## src/rtl/ksa_serial_add_ctrl.sv

```systemverilog
// ksa_serial_add_ctrl: nibble-serial wide adder built around a single 4-bit
// Kogge-Stone slice with carry-in. It captures an operand pair from a
// valid/ready producer and adds one nibble per clock, least significant
// nibble first. The inter-nibble carry is held in a flop. The result (sum,
// carry-out, signed overflow) is then presented to a valid/ready consumer.
//
// Ports:
//   clk        system clock, rising edge
//   rst_n      asynchronous active-low reset
//   in_valid   producer has an operand pair on a/b/cin
//   in_ready   block is idle and can accept an operand pair
//   a, b       W-bit operands (unsigned or two's complement)
//   cin        carry into nibble 0
//   out_valid  sum/cout/ovf are valid
//   out_ready  consumer accepts the result
//   sum        registered a+b+cin modulo 2^W
//   cout       registered carry out of bit W-1
//   ovf        registered signed overflow
//   busy       operation in progress or result pending
module ksa_serial_add_ctrl #(
  parameter int unsigned NIBBLES = 4
) (
  input  logic                   clk,
  input  logic                   rst_n,
  input  logic                   in_valid,
  output logic                   in_ready,
  input  logic [4*NIBBLES-1:0]   a,
  input  logic [4*NIBBLES-1:0]   b,
  input  logic                   cin,
  output logic                   out_valid,
  input  logic                   out_ready,
  output logic [4*NIBBLES-1:0]   sum,
  output logic                   cout,
  output logic                   ovf,
  output logic                   busy
);

  localparam int unsigned W  = 4 * NIBBLES;
  localparam int unsigned CW = $clog2(NIBBLES);

  localparam logic [1:0] StIdle = 2'd0;
  localparam logic [1:0] StRun  = 2'd1;
  localparam logic [1:0] StDone = 2'd2;

  localparam logic [CW-1:0] LastCnt = CW'(NIBBLES - 1);

  logic [1:0]    state_q, state_d;
  logic [CW-1:0] cnt_q, cnt_d;
  logic          carry_q, carry_d;
  logic [W-1:0]  a_q, a_d;
  logic [W-1:0]  b_q, b_d;
  logic [W-1:0]  sum_q, sum_d;
  logic          cout_q, cout_d;
  logic          ovf_q, ovf_d;

  // Kogge-Stone 4-bit slice on the current nibble
  logic [3:0] nib_a, nib_b, g, p, s4;
  logic       g0c, g10, g21, g32, p21, p32, c1, c2, c3, c4;

  always_comb begin
    nib_a = a_q[{cnt_q, 2'b00} +: 4];
    nib_b = b_q[{cnt_q, 2'b00} +: 4];
    g     = nib_a & nib_b;
    p     = nib_a ^ nib_b;
    // Fold carry-in into bit 0 generate so the prefix tree needs no extra column
    g0c   = g[0] | (p[0] & carry_q);
    // Level 1: span 2
    g10   = g[1] | (p[1] & g0c);
    g21   = g[2] | (p[2] & g[1]);
    p21   = p[2] & p[1];
    g32   = g[3] | (p[3] & g[2]);
    p32   = p[3] & p[2];
    // Level 2: span 4
    c1    = g0c;
    c2    = g10;
    c3    = g21 | (p21 & g0c);
    c4    = g32 | (p32 & g10);
    s4    = p ^ {c3, c2, c1, carry_q};
  end

  always_comb begin
    state_d = state_q;
    cnt_d   = cnt_q;
    carry_d = carry_q;
    a_d     = a_q;
    b_d     = b_q;
    sum_d   = sum_q;
    cout_d  = cout_q;
    ovf_d   = ovf_q;
    case (state_q)
      StIdle: begin
        if (in_valid) begin
          a_d     = a;
          b_d     = b;
          carry_d = cin;
          cnt_d   = '0;
          state_d = StRun;
        end
      end
      StRun: begin
        sum_d[{cnt_q, 2'b00} +: 4] = s4;
        carry_d = c4;
        if (cnt_q == LastCnt) begin
          cout_d  = c4;
          ovf_d   = c3 ^ c4;
          cnt_d   = '0;
          state_d = StDone;
        end else begin
          cnt_d = cnt_q + 1'b1;
        end
      end
      StDone: begin
        if (out_ready) state_d = StIdle;
      end
      default: state_d = StIdle;
    endcase
  end

  always_ff @(posedge clk or negedge rst_n) begin
    if (!rst_n) begin
      state_q <= StIdle;
      cnt_q   <= '0;
      carry_q <= 1'b0;
      a_q     <= '0;
      b_q     <= '0;
      sum_q   <= '0;
      cout_q  <= 1'b0;
      ovf_q   <= 1'b0;
    end else begin
      state_q <= state_d;
      cnt_q   <= cnt_d;
      carry_q <= carry_d;
      a_q     <= a_d;
      b_q     <= b_d;
      sum_q   <= sum_d;
      cout_q  <= cout_d;
      ovf_q   <= ovf_d;
    end
  end

  assign in_ready  = (state_q == StIdle);
  assign out_valid = (state_q == StDone);
  assign busy      = (state_q != StIdle);
  assign sum       = sum_q;
  assign cout      = cout_q;
  assign ovf       = ovf_q;

endmodule

```

## config.mk

```make
export PLATFORM = ihp-sg13g2
export DESIGN_NAME = ksa_serial_add_ctrl
export DESIGN_NICKNAME = d
export VERILOG_FILES = /design/src/rtl/ksa_serial_add_ctrl.sv
export SDC_FILE = /design/constraint.sdc
export NUM_CORES = 1
export LEC_CHECK = 0
export CAP_MARGIN = 20
export CORE_ASPECT_RATIO = 1.2
export CORE_MARGIN = 22
export CORE_UTILIZATION = 66
export CTS_CLUSTER_SIZE = 6
export DETAILED_ROUTE_END_ITERATION = 7
export DONT_BUFFER_PORTS = 1
export PLACE_DENSITY = 0.95
export REMOVE_ABC_BUFFERS = 1
export SYNTH_ARGS = -nofsm -noshare
export SYNTH_HDL_FRONTEND = slang
export SYNTH_SLANG_ARGS = --single-unit
```

## constraint.sdc

```tcl
create_clock -name clk -period 2.4 [get_ports clk]
set_clock_uncertainty 0.15 [all_clocks]
set_input_delay 0.12 -clock clk [delete_from_list [all_inputs] [get_ports clk]]
set_output_delay 0.12 -clock clk [all_outputs]
set_load 0.02 [all_outputs]
```

==> results of run 1 <==
-- worst max-delay path by stage --
stage	end	slack [ns]
after floorplan	a_q[0]	0.61
after global placement	sum[3]	0.70
after detailed placement	sum[3]	0.60
after CTS	sum[14]	0.59
after global routing	sum[15]	0.44
final	sum[3]	0.55
-- timing repair --
item,4_1_cts,5_1_grt
setup buffers,0,0
hold buffers,37,0
hold endpoints to repair,91,0
-- stage by stage --
step	instance area [um^2]	std cells	hold WS, ns
6_report	5510	261	0.0944
5_1_grt	5510	261	0.107
4_1_cts	5440	252	0.0857
3_5_place_dp	4700	205	0.0940
3_3_place_gp	4700	205	0.0901
2_1_floorplan	4630	195	0.0670
-- per-layer routing --
layer	vias up	global-route usage, %	share of wire [%]
Metal3	53	10.1	40
Metal5	-	0	0
Metal1	900	-	-
Metal4	0	0	4.0
Metal2	816	21.0	56
-- synthesized netlist by cell type --
library cell / count
a21o_1: 1
a21oi_1: 4
a221oi_1: 1
a22oi_1: 3
and2_1: 2
buf_1: 4
buf_16: 1
buf_2: 3
buf_8: 1
dfrbpq_1: 55
inv_1: 6
mux2_1: 45
mux4_1: 8
nand2_1: 12
nand2b_1: 6
nand2b_2: 1
nand3_1: 7
nand3b_1: 1
nand4_1: 5
nor2_1: 8
nor2b_1: 1
nor3_1: 4
o21ai_1: 11
or2_1: 5
or4_1: 1
xnor2_1: 6
xor2_1: 2
-- cell families (layout without fill, tap and decap cells) --
group	count (synthesis)	in the layout	share of synthesized area [%]
AO/OA/AOI/OAI	20	20	4.12
XOR/XNOR	8	8	2.44
buffers and inverters	15	72	3.32
flip-flops	55	55	56.7
multiplexers	53	53	23.6
AND/OR/NAND/NOR	53	53	9.85
-- final cells by class --
class	instances	area share, %
timing repair buffer	56	13.5
clock buffer	9	2.37
multi-input combinational	134	34.5
inverter	6	0.593
sequential	55	48.9
clock inverter	1	0.0988
-- sequential cells by signal, indices dropped and copies added (netlist names) --
name	cells
cout	1
sum	16
state_q	2
a_q	16
carry_q	1
b_q	16
cnt_q	2
ovf	1
-- critical path: cells and delay by family (launching register included) --
family          cells  cell delay [ns]
mux                 2             0.47
simple gates        1             0.04
compound gates      2             0.58
buf+inv             1             0.21
flops               1             0.28
==> results.sh, run 1 <==
export IMPL_min_from="in_valid"
export IMPL_grt_max_degree=56
export IMPL_final_cell_mix="dfrbpq_1 (55), mux2_1 (45), dlygate4sd3_1 (37)"
export IMPL_reg2reg_depth=6
export IMPL_timing_rr_start="cnt_q[1]"
export IMPL_cts_tree="done"
export IMPL_tightest_slew_ns=0.528
export IMPL_hold_depth=2
export IMPL_worstSkewPairLatency_ns=0.24
export IMPL_final_setup_tns_ns=0
export IMPL_wl_metal3_um=3530
export IMPL_antenna_found_initial=0
export IMPL_taps=0
export IMPL_final_nets=299
export IMPL_metal2Wirelength_um=4880
export IMPL_ys_ff_latch=55
export IMPL_max_stage_delay_ns=0.45
export IMPL_hold_class="input pin to flip-flop"
export IMPL_portBuffers=0
export IMPL_reg2reg_slack_ns=0.55
export IMPL_clockBufferDepth=2
export IMPL_max_slew_margin_pct=78.9
export IMPL_crit_chain="buf_1, mux4_1, a22oi_1, a221oi_1, mux2_1, nand3_1"
export IMPL_drt_iter0_drc=101
export IMPL_maxSlewViolCount=0
export IMPL_rows=24
export IMPL_multi_input_area_um2=1900
export IMPL_metal4WireLength_um=349
export IMPL_cts_sinks=55
export IMPL_layout_min_cycle_time_ns=1.85
export IMPL_coreArea_um2=7010
export IMPL_min_to="b_q[5]"
export IMPL_status="finished, final reports clean"
export IMPL_h_tree_depth=3
export IMPL_slowest_stage="a221oi_1"
export IMPL_ys_top_cells_by_area="dfrbpq_1 (57%), mux2_1 (17%), mux4_1 (6.4%)"
export IMPL_syn_to_final_growth_pct=15.8
export IMPL_drc=0
export IMPL_rsz0062_at_grt="no"
export IMPL_critPathLaunchType="flip-flop"
export IMPL_track_usage_pct=7.48
export IMPL_root_buffer="buf_4"
export IMPL_register_area_um2=2690
export IMPL_ctsResizeCount=0
export IMPL_die_h_um=137
export IMPL_final_common_cell="dfrbpq_1"
export IMPL_ys_types=27
export IMPL_grt_pass1_vias=1840
export IMPL_syn_inst=204
export IMPL_synth_top_area_share_pct=56.7
export IMPL_vias_per_cell=6.78
export IMPL_netlist_area_um2=4750
export IMPL_fin_crit_sh_pct=77.1
export IMPL_clkTransAtPathRegs_ns=0.05
export IMPL_pre_cts_slack_ns=0.604
export IMPL_vias=1769
export IMPL_dp_hpwl_um=5830
export IMPL_hold_viol=0
export IMPL_worst_ep_required_time_ns=2.37
export IMPL_path_class="flip-flop to flip-flop"
export IMPL_io_pins=58
export IMPL_fp_dieArea_um2=16600
export IMPL_synth_seq_area_share_pct=56.7
export IMPL_arrival_ns=1.82
export IMPL_route_antenna_remaining_nets=0
export IMPL_r2r_end="sum[3]"
export IMPL_start_util_pct=67.8
export IMPL_die_x_um=121
export IMPL_cts_buffers=9
export IMPL_path_max_fanout=8
export IMPL_crit_path_start="cnt_q[1]"
export IMPL_fin_ws_ns=0.550
export IMPL_fanout_violations=0
export IMPL_totalWireLength_um=8750
export IMPL_synth_largest_area_cell="dfrbpq_1"
export IMPL_ys_warn_count=1
export IMPL_gp_congestion=0.495
export IMPL_grt_first_pass_wirelength_um=13200
export IMPL_avgSynthCellArea_um2=23.3
export IMPL_finalSetupViolCount=0
export IMPL_max_freq_mhz=541
export IMPL_grt_overflow=0
export IMPL_max_cap_viol_count=0
export IMPL_wire_per_inst_um=33.5
export IMPL_drive_gt1_share_pct=3.83
export IMPL_n_antenna_cell=0
export IMPL_filler_cell_count=242
export IMPL_drtPass1Iterations=4
export IMPL_endpoint_kind="flip-flop"
export IMPL_final_core_util_pct=78.5
Power of run 1 is left out: the tool's default activity adds up to more than one toggle a clock period on the data nets, which glitch-free logic cannot reach.
==> run 2: changes to the inputs <==
--- a/config.mk
+++ b/config.mk
@@ -8,11 +8,11 @@
 export CAP_MARGIN = 20
 export CORE_ASPECT_RATIO = 1.2
 export CORE_MARGIN = 22
-export CORE_UTILIZATION = 66
+export CORE_UTILIZATION = 55
 export CTS_CLUSTER_SIZE = 6
 export DETAILED_ROUTE_END_ITERATION = 7
 export DONT_BUFFER_PORTS = 1
-export PLACE_DENSITY = 0.95
+export PLACE_DENSITY = 0.85
 export REMOVE_ABC_BUFFERS = 1
 export SYNTH_ARGS = -nofsm -noshare
 export SYNTH_HDL_FRONTEND = slang
==> constraint.sdc (replaced) <==
create_clock -name clk -period 1.58 [get_ports clk]
set_clock_uncertainty 0.15 [all_clocks]
set_input_delay 0.079 -clock clk [delete_from_list [all_inputs] [get_ports clk]]
set_output_delay 0.079 -clock clk [all_outputs]
set_load 0.02 [all_outputs]
==> run 2 against run 1 <==
The run now ends with max-fanout violations unresolved. Core utilization shrank 11 points. Clock-buffer cell count is the same. Hold slack lost 0.043 ns. Die area grew 13%. Global-route usage shrank 1.1 points. First-iteration DRC count grew 35%. Cell area grew 2.3%. Fmax grew 21%.
==> results.sh, run 2 (synthesis results as in run 1) <==
export IMPL_start_util_pct=57.3
export IMPL_io_pins=58
export IMPL_dp_hpwl_um=5960
export IMPL_fanout_violations=1
export IMPL_rows=26
export IMPL_hold_viol=0
export IMPL_worst_ep_required_time_ns=1.54
export IMPL_antenna_found_initial=0
export IMPL_path_class="flip-flop to flip-flop"
export IMPL_violations="max-fanout violations"
export IMPL_die_x_um=129
export IMPL_arrival_ns=1.48
export IMPL_track_usage_pct=6.36
export IMPL_rsz0062_at_grt="no"
export IMPL_coreArea_um2=8300
export IMPL_max_slew_margin_pct=87.9
export IMPL_grt_overflow=0
export IMPL_clockBufferDepth=2
export IMPL_die_h_um=146
export IMPL_grt_max_degree=56
export IMPL_fin_crit_sh_pct=96.4
export IMPL_worstSkewPairLatency_ns=0.23
export IMPL_drt_iter0_drc=136
export IMPL_status="complete, but fails checks"
export IMPL_portBuffers=0
export IMPL_whs_ns=0.0511
export IMPL_n_antenna_cell=0
export IMPL_drc=0
export IMPL_final_cell_mix="dfrbpq_1 (54), mux2_1 (45), dlygate4sd3_1 (37)"
export IMPL_layout_min_cycle_time_ns=1.52
export IMPL_hold_class="input pin to flip-flop"
export IMPL_crit_chain="buf_8, mux4_1, o21ai_1, a221oi_1, buf_2, buf_1, nand3_1, nand4_1"
export IMPL_drtPass1Iterations=4
export IMPL_endpoint_kind="flip-flop"
export IMPL_cp_num_buf_inv=3
export IMPL_cts_buffers=9
export IMPL_vias=1809
export IMPL_maxSlewViolCount=0
export IMPL_gp_congestion=0.504
export IMPL_wire_per_inst_um=31.4
export IMPL_grt_pass1_vias=1841
export IMPL_vias_per_cell=6.72
export IMPL_final_nets=307
export IMPL_clkTransAtPathRegs_ns=0.05
export IMPL_cts_sinks=55
export IMPL_crit_family="compound AO/OA/AOI/OAI gates"
export IMPL_finalSetupViolCount=0
export IMPL_grt_first_pass_wirelength_um=12900
export IMPL_root_buffer="buf_4"
export IMPL_critPathLaunchType="flip-flop"
export IMPL_taps=0
export IMPL_final_common_cell="dfrbpq_1"
export IMPL_h_tree_depth=3
export IMPL_drive_gt1_share_pct=6.32
export IMPL_fp_dieArea_um2=18800
export IMPL_max_cap_viol_count=0
export IMPL_path_max_fanout=8
export IMPL_max_freq_mhz=656
export IMPL_syn_to_final_growth_pct=18.5
export IMPL_cts_tree="done"
export IMPL_totalWireLength_um=8460
export IMPL_max_stage_delay_ns=0.26
export IMPL_tightest_slew_ns=0.304
export IMPL_route_antenna_remaining_nets=0
export IMPL_slowest_stage="mux4_1"
## run 2: cell types whose count changed in the layout (fill, tap and decap cells not counted), sizes merged
cell  change
buf       +8
## run 2: worst register-to-register path, stage delays in order (launching register included)
cell and delay (ns):
dfrbpq_2 0.21, buf_8 0.09, mux4_1 0.26, o21ai_1 0.20
a221oi_1 0.13, buf_2 0.14, buf_1 0.08, nand3_1 0.04
nand4_1 0.09
## run 2: what timing repair did
| item | 4_1_cts | 5_1_grt |
|---|---|---|
| pin swaps | 1 | 4 |
| hold buffers | 36 | 2 |
| endpoints found under the hold margin | 92 | 55 |
| resized for setup | 0 | 4 |
| setup buffers | 2 | 2 |
| endpoints found under the setup margin | 6 | 14 |
## run 2: stage by stage
stage                     cell area, um^2  cells  setup WS (ns)  utilization, %  setup TNS [ns]
after CTS                            5540    265         0.0337            66.7               0
after floorplan                      4630    195         -0.205               -           -7.04
final                                5630    269         0.0563            67.9               0
after global routing                 5630    269         0.0141            67.9               0
after detailed placement             4800    217         0.0188            57.8               0
after global placement               4800    217          0.104            57.8               0
## run 2: final timing paths
check	startpoint	end	slack [ns]	cells past startpoint
setup / recovery	cnt_q[0]	sum[11]	0.06	8
hold / removal	in_valid	b_q[1]	0.05	3
setup reg to reg	cnt_q[0]	sum[11]	0.06	8
hold reg to reg	a_q[7]	a_q[7]	0.17	1
max in group asynchronous	rst_n	b_q[11]	0.83	2
min in group asynchronous	rst_n	a_q[9]	0.41	2
## run 2: layer usage
| layer | global-route usage, % | vias up | wire (um) | part of all wire [%] |
|---|---|---|---|---|
| Metal2 | 17.4 | 808 | 4640 | 55 |
| Metal1 | - | 916 | - | - |
| Metal4 | 0.0982 | 3 | 418 | 4.9 |
| Metal3 | 8.84 | 82 | 3360 | 40 |
| Metal5 | 0 | - | 38 | 0.45 |
## run 2: area by class of cell
type,count,area [um^2]
Sequential cell,55,2700
Fill cell,340,2670
Multi-Input combinational cell,134,1900
Timing Repair Buffer,64,867
Clock buffer,9,131
Inverter,6,32.7
Clock inverter,1,5.44
Power of run 2 is left out for the same reason.
